### config.mk
export PLATFORM = ihp-sg13g2
export DESIGN_NAME = logic_op_pipe
export DESIGN_NICKNAME = d
export VERILOG_FILES = /design/src/rtl/logic_op_pkg.sv /design/src/rtl/logic_op_pipe_stage.sv /design/src/rtl/logic_op_pipe.sv
export SDC_FILE = /design/constraint.sdc
export NUM_CORES = 1
export LEC_CHECK = 0
export BUFFER_PORTS_ARGS = -buffer_cell sg13g2_buf_1
export CAP_MARGIN = 20
export CORE_AREA = 17 17 107 132
export CTS_BUF_LIST = sg13g2_buf_8
export CTS_CLUSTER_SIZE = 4
export DETAILED_ROUTE_END_ITERATION = 10
export DIE_AREA = 0 0 124 149
export HOLD_SLACK_MARGIN = 0.08
export MAX_ROUTING_LAYER = Metal4
export PLACE_DENSITY = 0.73
export SYNTH_ARGS = -nofsm -noshare
export SYNTH_HDL_FRONTEND = slang
export SYNTH_HIERARCHICAL = 1
export SYNTH_SLANG_ARGS = --single-unit
### constraint.sdc
create_clock -name clk -period 1.5 [get_ports clk]
set_input_delay 0.225 -clock clk [delete_from_list [all_inputs] [get_ports clk]]
set_output_delay 0.225 -clock clk [all_outputs]
set_load 0.01 [all_outputs]
### src/rtl/logic_op_pkg.sv
`default_nettype none
// ----------------------------------------------------------------------------
// logic_op_pkg : opcode encodings, operand limits and the N-operand fold (rev 1.0)
// ----------------------------------------------------------------------------
package logic_op_pkg;

  localparam int MAX_NUM_IN = 8;
  localparam int MAX_WIDTH  = 64;

  typedef enum logic [2:0] {
    OP_AND  = 3'd0,
    OP_OR   = 3'd1,
    OP_XOR  = 3'd2,
    OP_NAND = 3'd3,
    OP_NOR  = 3'd4,
    OP_XNOR = 3'd5,
    OP_PASS = 3'd6,
    OP_RSVD = 3'd7
  } op_e;

  typedef logic [MAX_WIDTH-1:0] word_t;

  // Operands at index >= num_in are ignored; callers truncate to their width.
  function automatic word_t fold_op(input word_t operands [MAX_NUM_IN],
                                    input int    num_in,
                                    input op_e   op);
    word_t acc_and;
    word_t acc_or;
    word_t acc_xor;
    word_t res;
    acc_and = operands[0];
    acc_or  = operands[0];
    acc_xor = operands[0];
    for (int k = 1; k < MAX_NUM_IN; k++) begin
      if (k < num_in) begin
        acc_and = acc_and & operands[k];
        acc_or  = acc_or  | operands[k];
        acc_xor = acc_xor ^ operands[k];
      end
    end
    case (op)
      OP_AND:  res = acc_and;
      OP_OR:   res = acc_or;
      OP_XOR:  res = acc_xor;
      OP_NAND: res = ~acc_and;
      OP_NOR:  res = ~acc_or;
      OP_XNOR: res = ~acc_xor;
      OP_PASS: res = operands[0];
      default: res = '0;
    endcase
    return res;
  endfunction

endpackage

`default_nettype wire

### src/rtl/logic_op_pipe_stage.sv
`default_nettype none
// ----------------------------------------------------------------------------
// pipe_stage : generic valid/ready register slice with full backpressure (rev 1.0)
// ----------------------------------------------------------------------------
module pipe_stage #(
  parameter int W = 8
) (
  input  logic         clk,
  input  logic         rst_n,
  input  logic         in_valid,
  output logic         in_ready,
  input  logic [W-1:0] in_data,
  output logic         out_valid,
  input  logic         out_ready,
  output logic [W-1:0] out_data
);

  assign in_ready = !out_valid || out_ready;

  // Payload only loads on a real transfer so an emptied stage keeps its last value.
  always_ff @(posedge clk or negedge rst_n) begin
    if (!rst_n) begin
      out_valid <= 1'b0;
      out_data  <= '0;
    end else if (in_ready) begin
      out_valid <= in_valid;
      if (in_valid) begin
        out_data <= in_data;
      end
    end
  end

endmodule

`default_nettype wire

### src/rtl/logic_op_pipe.sv
`default_nettype none
// ----------------------------------------------------------------------------
// logic_op_pipe : 2-stage N-operand bitwise logic unit, valid/ready (rev 1.0)
// Optional X/Z detection with x_flag output: LOGIC_OP_PIPE_X_DETECT_EN
// ----------------------------------------------------------------------------
module logic_op_pipe
  import logic_op_pkg::*;
#(
  parameter int WIDTH  = 8,
  parameter int NUM_IN = 2,
  parameter int CNT_W  = 16
) (
  input  logic                    clk,
  input  logic                    rst_n,
  input  logic                    in_valid,
  output logic                    in_ready,
  input  logic [WIDTH*NUM_IN-1:0] in_data,
  input  logic [2:0]              in_op,
  output logic                    out_valid,
  input  logic                    out_ready,
  output logic [WIDTH-1:0]        out_data,
  output logic                    out_red,
  output logic [CNT_W-1:0]        out_cnt
`ifdef LOGIC_OP_PIPE_X_DETECT_EN
  ,
  output logic                    x_flag
`endif
);

  localparam int S1_W = WIDTH*NUM_IN + 3;
`ifdef LOGIC_OP_PIPE_X_DETECT_EN
  localparam int S2_W = WIDTH + 2;
`else
  localparam int S2_W = WIDTH + 1;
`endif

  logic            s1_valid;
  logic            s1_out_ready;
  logic [S1_W-1:0] s1_q;
  logic [S2_W-1:0] s2_d;
  logic [S2_W-1:0] s2_q;
  logic [WIDTH-1:0] result;
  word_t           ops [MAX_NUM_IN];

  pipe_stage #(.W(S1_W)) u_s1 (
    .clk       (clk),
    .rst_n     (rst_n),
    .in_valid  (in_valid),
    .in_ready  (in_ready),
    .in_data   ({in_op, in_data}),
    .out_valid (s1_valid),
    .out_ready (s1_out_ready),
    .out_data  (s1_q)
  );

  for (genvar k = 0; k < MAX_NUM_IN; k++) begin : g_ops
    if (k < NUM_IN) begin : g_live
      assign ops[k] = word_t'(s1_q[k*WIDTH +: WIDTH]);
    end else begin : g_pad
      assign ops[k] = '0;
    end
  end

  assign result = WIDTH'(fold_op(ops, NUM_IN, op_e'(s1_q[S1_W-1 -: 3])));

`ifdef LOGIC_OP_PIPE_X_DETECT_EN
  logic             xf;
  logic [WIDTH-1:0] res_x;
  // Any X/Z operand bit poisons the XOR reduction, which case-equality can see.
  assign xf    = ((^s1_q[WIDTH*NUM_IN-1:0]) === 1'bx);
  assign res_x = xf ? {WIDTH{1'bx}} : result;
  assign s2_d  = {xf, &res_x, res_x};
  assign x_flag = s2_q[WIDTH+1];
`else
  assign s2_d  = {&result, result};
`endif

  pipe_stage #(.W(S2_W)) u_s2 (
    .clk       (clk),
    .rst_n     (rst_n),
    .in_valid  (s1_valid),
    .in_ready  (s1_out_ready),
    .in_data   (s2_d),
    .out_valid (out_valid),
    .out_ready (out_ready),
    .out_data  (s2_q)
  );

  assign out_data = s2_q[WIDTH-1:0];
  assign out_red  = s2_q[WIDTH];

  always_ff @(posedge clk or negedge rst_n) begin
    if (!rst_n) begin
      out_cnt <= '0;
    end else if (out_valid && out_ready) begin
      out_cnt <= out_cnt + CNT_W'(1);
    end
  end

endmodule

`default_nettype wire
After elaboration in Yosys (flattened, before gate mapping)

Cells that the tools add are included.
Widths: inputs -> output; s select.

Add/subtract/negate cells: 1
Equal/unequal tests: 6
Multiplexer cells: 1
Bitwise logic cells: 6
Reduce and logical (&&, ||, !) cells: 9

Operators by type and width:

| cell                  | number |
|---|---|
| $pmux 8 s7            | 1 |
| $not 8->8             | 3 |
| $add 16x1->16 const B | 1 |
| $eq 3x3->1 const B    | 3 |
| $and 8x8->8           | 1 |
| $or 8x8->8            | 1 |
| $reduce_and 8->1      | 1 |
| $xor 8x8->8           | 1 |
| $eq 3x2->1 const B    | 2 |
| $reduce_and 2->1      | 2 |
| $eq 3x1->1 const B    | 1 |
| $logic_not 3->1       | 1 |
| $logic_not 1->1       | 2 |
| $logic_or 1x1->1      | 2 |
| $logic_and 1x1->1     | 1 |

Register bits: 46
Output and inout bits: 27
Logic and storage cells: 28

Longest topological paths before layout

Gate-level depths: netlist (run 1).

Word-level depth: 4
Gate-level depth with buffers: 8
Depth with buffers taken out: 6

Modules after synthesis

The synthesis (run 1) kept the hierarchy.

By module, submodules not included:

| module             | times used | cells an instance | area an instance (um2) | sequential area each (um2) |
|---|---|---|---|---|
| logic_op_pipe      | 1          | 146               | 2207.9                 | 783.8 |
| pipe_stage at u_s1 | 1          | 44                | 1444.3                 | 979.8 |
| pipe_stage at u_s2 | 1          | 23                | 711.2                  | 489.9 |

Least setup slack after synthesis (run 1)

Ideal clock, no wire load.

Path kind: reg2reg
From: register u_s2.out_valid
To: register out_cnt[15]
Arrival: 1046 ps
Required time: 1377 ps
Setup slack: 331 ps
Cell stages (with the launch flop): 6
Path buffers: 0
Period minus slack after synthesis: 1169 ps
Path through: dfrbpq_1 and4_2 nand4_1 nor3_2 nand4_1 xnor2_1

Longest elaborated chain between the ends: 1

Ends and longest elaborated chain:

| item                   | RTL line                  | RTL |
|---|---|---|
| from (decl)            | logic_op_pipe_stage.sv:13 | `output logic out_valid,` |
| from (signal assigned) | logic_op_pipe_stage.sv:26 | `out_valid <= in_valid;` |
| $logic_and 1x1->1      | logic_op_pipe.sv:95       | `end else if (out_valid && out_ready) begin` |
| to (signal assigned)   | logic_op_pipe.sv:96       | `out_cnt <= out_cnt + CNT_W'(1);` |
| to (decl)              | logic_op_pipe.sv:23       | `output logic [CNT_W-1:0] out_cnt` |

Every way passes these cells.
A chain may end at the register's enable or synchronous reset.

Worst setup path in the final report (run 1)

From: register u_s1.out_data[16]
To: register u_s2.out_data[8]

Longest elaborated chain between the ends: 3
Elaborated cells on any way between the ends: 9
Those cells by class: eq/ne (6); mux (1); reduce/logical (2)

Ends and longest elaborated chain:

| item                                     | RTL line                  | RTL |
|---|---|---|
| from (decl)                              | logic_op_pipe_stage.sv:15 | `output logic [W-1:0] out_data` |
| from (signal assigned)                   | logic_op_pipe_stage.sv:28 | `out_data <= in_data;` |
| $eq 3x3->1, or another cell as far along | logic_op_pkg.sv:41        | `case (op)` |
| $pmux 8 s7 *                             | logic_op_pkg.sv:41        |  |
| $reduce_and 8->1 *                       | logic_op_pipe.sv:75       | `assign s2_d = {&result, result};` |
| via s2_d[8]                              | logic_op_pipe.sv:40       | `logic [S2_W-1:0] s2_d;` |
| to (signal assigned)                     | logic_op_pipe_stage.sv:28 |  |
| to (decl)                                | logic_op_pipe_stage.sv:15 |  |

The timed path passes the listed nets; every way through them passes the cells marked *.

==> reports/results.ini, run 1 <==
[power_and_ir_drop]
p_sw_mw = 0.734
p_sw_frac = 0.209
clkPwrFrac = 0.210
combPwrFrac = 0.186
total_power_mw = 3.52
p_leak_nw = 331
vdd_drop_max_uv = 4370
seq_power_share = 0.604
power_density_mw_per_mm2 = 713
intPower_mw = 2.79

[logic_synthesis]
synth_area_sq_mm = 0.00436
ys_warn_count = 5
ys_seq_area_frac = 0.516
syn-num-nets = 236
synth.distinct_cells = 33
synth_cells = 213
synth-seq-cells = 46
syn_area_per_cell_sq_um = 20.5

[timing]
drv_fanout = 0
max_freq_mhz = 757
worst_pin_slew_ns = 0.273
fin_crit_sh = 0.881
setup_violations = 0
clock_skew_ns = 0.00360
slew_headroom = 0.891
setup_tns_ns = 0
grt_setup_unrepaired = no
report.final.slew_viol_count = 0
finalHoldViolCount = 0
fin_crit_ns = 1.32

[place]
dp_hpwl_mm = 5.47
io_buffers = 49
place_congestion = 0.579
dpl-instance-area_sq_mm = 0.00472

[worst_setup_path]
endpoint_kind = register
crit_type = register to register
required_ns = 1.55
arrival_ns = 1.37
crit_fanout = 7
cp-start-kind = register

[cts]
insertion_delay_ns = 0.17
post_cts_resized = 0
cts_tree = built
cts_hold_buf = 0
cts_buffers = 9
post_cts.repair.setup_buffers = 0
h-tree-depth = 3
clock_sinks = 46
clk_path_buf_depth = 2
clockRootBuffer = buf_8
clkTransAtPathRegs_ns = 0.03

[global_routing]
grt-ovfl-total = 0
grt_max_degree = 9
grt_usage = 0.0758
grt_pass1_wl_mm = 10.8
antenna_found_initial = 0
first_global_vias = 1726

[floorplanning]
fp.coreArea_sq_mm = 0.00979
die_w_microns = 124
die_h_microns = 149
die_area_sq_mm = 0.0185
ios = 50
row_count = 29
start_util = 0.446
nWellTaps = 0

[final_layout]
multi_input_area_sq_mm = 0.00196
layout_commonest_cell = buf_1
register_area_sq_mm = 0.00225
finalInstanceArea_sq_mm = 0.00494
area_growth_pct = 13.2
antenna_cells = 0
nets = 304
fillers = 553
drive_above_1_share = 0.107
final_cell_mix = buf_1 (60), dfrbpq_1 (46), mux2_1 (32), nand2_1 (16), xnor2_1 (13)

[run_status]
status = completed

[routing]
drcViolationCount = 0
finalWirelength_mm = 6.70
wl_per_cell_microns = 23.8
ant_nets = 0
first_pass_iters = 4
dr_total_vias = 1675
routed_via_density = 5.96
first_iter_violations = 101

[job]
cap_violations = 0

[hold_path]
hold_class = primary input to register

-- Yosys cell counts, drive strengths merged --
library cell,count,area (sq um)
or2,1,9.07
or3,3,38.1
mux2,41,760
a21o,2,25.4
nand2b,6,65.3
nor4,1,10.9
inv,2,10.9
nand2,18,138
and4,2,30.8
nand4,6,65.3
nor2,6,43.5
a22oi,5,54.2
nor2b,7,63.5
o21ai,6,54.4
dfrbpq,46,2250
nand3b,1,12.7
nand3,5,45.4
xnor2,13,189
and2,9,81.6
buf,9,142
a21oi,12,109
and3,2,25.4
nor3,3,34.5
a221oi,2,29.0
xor2,5,72.6
-- layout make-up --
type | count | share of cell area
Timing Repair Buffer | 66 | 0.100
Inverter | 2 | 0.00220
Multi-Input combinational cell | 156 | 0.396
Clock buffer | 9 | 0.0430
Clock inverter | 2 | 0.00220
Sequential cell | 46 | 0.456
-- worst max-delay path: stages (launching register included) --
cell,delay [ns]
dfrbpq_1,0.22
buf_1,0.16
or2_1,0.18
a21oi_1,0.10
nor2b_1,0.10
nand4_1,0.14
nor4_1,0.18
mux2_1,0.13
-- final timing paths --
check | start | end | slack (ns) | cells after the start
setup / recovery | u_s1/out_data[16]$_DFFE_PN0P_ | u_s2/out_data[8]$_DFFE_PN0P_ | 0.18 | 7
hold / removal | in_valid | u_s1/out_valid$_DFFE_PN0P_ | 0.23 | 2
setup reg to reg | u_s1/out_data[16]$_DFFE_PN0P_ | u_s2/out_data[8]$_DFFE_PN0P_ | 0.18 | 7
hold reg to reg | out_cnt[15]$_DFFE_PN0P_ | out_cnt[15]$_DFFE_PN0P_ | 0.29 | 1
max in group asynchronous | rst_n | out_cnt[1]$_DFFE_PN0P_ | 0.72 | 3
min in group asynchronous | rst_n | u_s1/out_data[17]$_DFFE_PN0P_ | 0.34 | 1
-- metal layers --
| metal | GRT usage | wire length [microns] |
|---|---|---|
| Metal3 | 0.0798 | 2750 |
| Metal2 | 0.141 | 3680 |
| Metal5 | - | 0 |
| Metal4 | 0.00500 | 267 |
-- registers in the layout, summed over array words and instances (netlist names) --
| signal | flops |
|---|---|
| u_s1/out_data | 19 |
| out_cnt | 16 |
| u_s2/out_data | 9 |
| u_s1/out_valid | 1 |
| u_s2/out_valid | 1 |
-- cells by family (layout without fill, tap and decap cells) --
group,count (synthesis),after routing,synth area share
xor+xnor,18,18,0.0599
simple gates,70,70,0.152
flops,46,46,0.516
compound gates,27,27,0.0623
mux,41,41,0.174
buf+inv,11,79,0.0349
-- through the flow --
stage / hold slack (ns) / worst slack, ns / util / instances
after floorplan: 0.286 / 0.331 / - / 213
after global placement: 0.271 / 0.194 / 0.482 / 270
after detailed placement: 0.287 / 0.165 / 0.482 / 270
after CTS: 0.218 / 0.175 / 0.505 / 281
after global routing: 0.218 / 0.0614 / 0.505 / 281
final: 0.226 / 0.179 / 0.505 / 281
-- power groups by stage --
stage                     sequential, mW  combinational [mW]  clock [mW]
after CTS                           2.13               0.668       0.761
after global routing                2.16               0.733       0.800
after floorplan                     2.14               0.446           0
after global placement              2.14               0.654           0
final                               2.13               0.655       0.741
after detailed placement            2.15               0.665           0
Note: power is estimated with default switching activity, not from simulation.
==> inputs of run 2 (changes only) <==
--- a/config.mk
+++ b/config.mk
@@ -7,14 +7,15 @@
 export LEC_CHECK = 0
 export BUFFER_PORTS_ARGS = -buffer_cell sg13g2_buf_1
 export CAP_MARGIN = 20
-export CORE_AREA = 17 17 107 132
+export CORE_AREA = 17 17 97 119
 export CTS_BUF_LIST = sg13g2_buf_8
 export CTS_CLUSTER_SIZE = 4
 export DETAILED_ROUTE_END_ITERATION = 10
-export DIE_AREA = 0 0 124 149
+export DIE_AREA = 0 0 114 136
 export HOLD_SLACK_MARGIN = 0.08
 export MAX_ROUTING_LAYER = Metal4
-export PLACE_DENSITY = 0.73
+export PLACE_DENSITY = 0.89
+export SETUP_SLACK_MARGIN = 0.3
 export SYNTH_ARGS = -nofsm -noshare
 export SYNTH_HDL_FRONTEND = slang
 export SYNTH_HIERARCHICAL = 1
==> reports/results.ini, run 2 (synthesis gave the netlist of run 1 again) <==
[run_status]
status = completed

[timing]
worst_hold_slack_ns = 0.227
drv_fanout = 0
worst_pin_slew_ns = 0.233
clock_skew_ns = 0.00229
report.final.slew_viol_count = 0
finalWorstSetupSlack_ns = 0.244
setup_tns_ns = 0
slew_headroom = 0.907
max_freq_mhz = 796
fin_crit_ns = 1.26
grt_setup_unrepaired = yes
setup_violations = 0
finalHoldViolCount = 0
fin_crit_sh = 0.837

[global_routing]
grt_usage = 0.0960
grt_pass1_wl_mm = 11.7
grt-ovfl-total = 0
grt_max_degree = 9
antenna_found_initial = 0
first_global_vias = 1835

[worst_setup_path]
crit_type = register to register
arrival_ns = 1.31
slowest_delay_ns = 0.20
timing.rr.start = u_s1/out_data[18]$_DFFE_PN0P_
cp.depth = 8
path_buf_inv = 2
endpoint = u_s2/out_data[8]$_DFFE_PN0P_
reg2reg_to = u_s2/out_data[8]$_DFFE_PN0P_
reg2reg_slack_ns = 0.24
path_cells = buf_2 > nor2b_2 > buf_4 > mux2_1 > a22oi_1 > nand4_1 > nor4_2 > mux2_1
required_ns = 1.55
reg2regPathDepth = 8
endpoint_kind = register
crit_family = simple AND/OR/NAND/NOR gates
cp-start-kind = register
worstSetupStartpoint = u_s1/out_data[18]$_DFFE_PN0P_
crit_fanout = 6
crit_top_cell = mux2_1
slowest_stage = dfrbpq_2

[final_layout]
layout_commonest_cell = buf_1
largest_register_ffs = 19
area_growth_pct = 18.8
drive_above_1_share = 0.164
fillers = 363
final_cell_mix = buf_1 (71), dfrbpq_1 (41), mux2_1 (32), nand2_1 (16), xnor2_1 (13)
nets = 322
top_regs = u_s1/out_data (19), out_cnt (16), u_s2/out_data (9)
final_cell_count_no_fill = 299
top_register = u_s1/out_data
antenna_cells = 0

[power_and_ir_drop]
p_leak_nw = 203
vdd_drop_max_uv = 4000
power_density_mw_per_mm2 = 700
total_power_mw = 3.63

[place]
io_buffers = 49
dp.cells = 273
pre_cts_ws_ns = 0.106
place_congestion = 0.578
dp_hpwl_mm = 5.72

[routing]
wl_metal2_mm = 4.30
drcViolationCount = 0
wl_metal3_mm = 2.91
finalWirelength_mm = 7.54
ant_nets = 0
dr_total_vias = 1845
wl_per_cell_microns = 25.2
wl_metal4_microns = 331
first_iter_violations = 109
first_pass_iters = 4
routed_via_density = 6.17

[cts]
clk_path_buf_depth = 2
clock_sinks = 46
clockRootBuffer = buf_8
cts_buffers = 9
cts_tree = built
clkTransAtPathRegs_ns = 0.03
h-tree-depth = 3
insertion_delay_ns = 0.17

[floorplanning]
fp.coreArea_sq_mm = 0.00783
start_util = 0.557
die_area_sq_mm = 0.0155
nWellTaps = 0
die_w_microns = 114
row_count = 26
ios = 50
die_h_microns = 136

[job]
cap_violations = 0

[hold_path]
min_from = in_valid
hold_class = primary input to register

==> run 2: metal layers <==
metal,track usage,up-vias,part of all wire
Metal4,0.00307,0,0.044
Metal3,0.0947,54,0.39
Metal2,0.191,823,0.57
Metal1,-,968,-
Metal5,-,-,0
==> run 2: how the worst min path moves through the flow <==
stage / endpoint / cells past startpoint / slack, ns
floorplan: out_cnt[15]$_DFFE_PN0P_ / 1 / 0.29
global placement: out_cnt[15]$_DFFE_PN0P_ / 1 / 0.27
detailed placement: out_cnt[15]$_DFFE_PN0P_ / 1 / 0.27
CTS: u_s1/out_valid$_DFFE_PN0P_ / 2 / 0.22
global route: u_s1/out_valid$_DFFE_PN0P_ / 2 / 0.22
finish: u_s1/out_valid$_DFFE_PN0P_ / 2 / 0.23
==> run 2: final cells by class <==
cell class | count | area (sq um) | area share
clock inverter | 2 | 10.9 | 0.00210
sequential | 46 | 2260 | 0.437
inverter | 2 | 10.9 | 0.00210
timing repair buffer | 84 | 699 | 0.135
multi-input combinational | 156 | 1990 | 0.383
clock buffer | 9 | 212 | 0.0410
==> run 2: stage by stage <==
| stage | instance area (sq um) | utilization |
|---|---|---|
| finish | 5180 | 0.662 |
| global route | 5180 | 0.662 |
| CTS | 5130 | 0.655 |
| detailed placement | 4760 | 0.607 |
| global placement | 4760 | 0.607 |
| floorplan | 4360 | - |
==> run 2: timing repair <==
action | 4_1_cts | 5_1_grt
endpoints found under the setup margin | 3 | 5
gates resized for setup | 16 | 5
setup buffers | 9 | 6
cloned | 0 | 0
hold buffers | 0 | 0
pin swaps | 11 | 6
==> run 2: where the power goes <==
part	switching (mW)	internal, mW
Clock	0.286	0.444
Combinational	0.347	0.413
Sequential	0.148	1.99
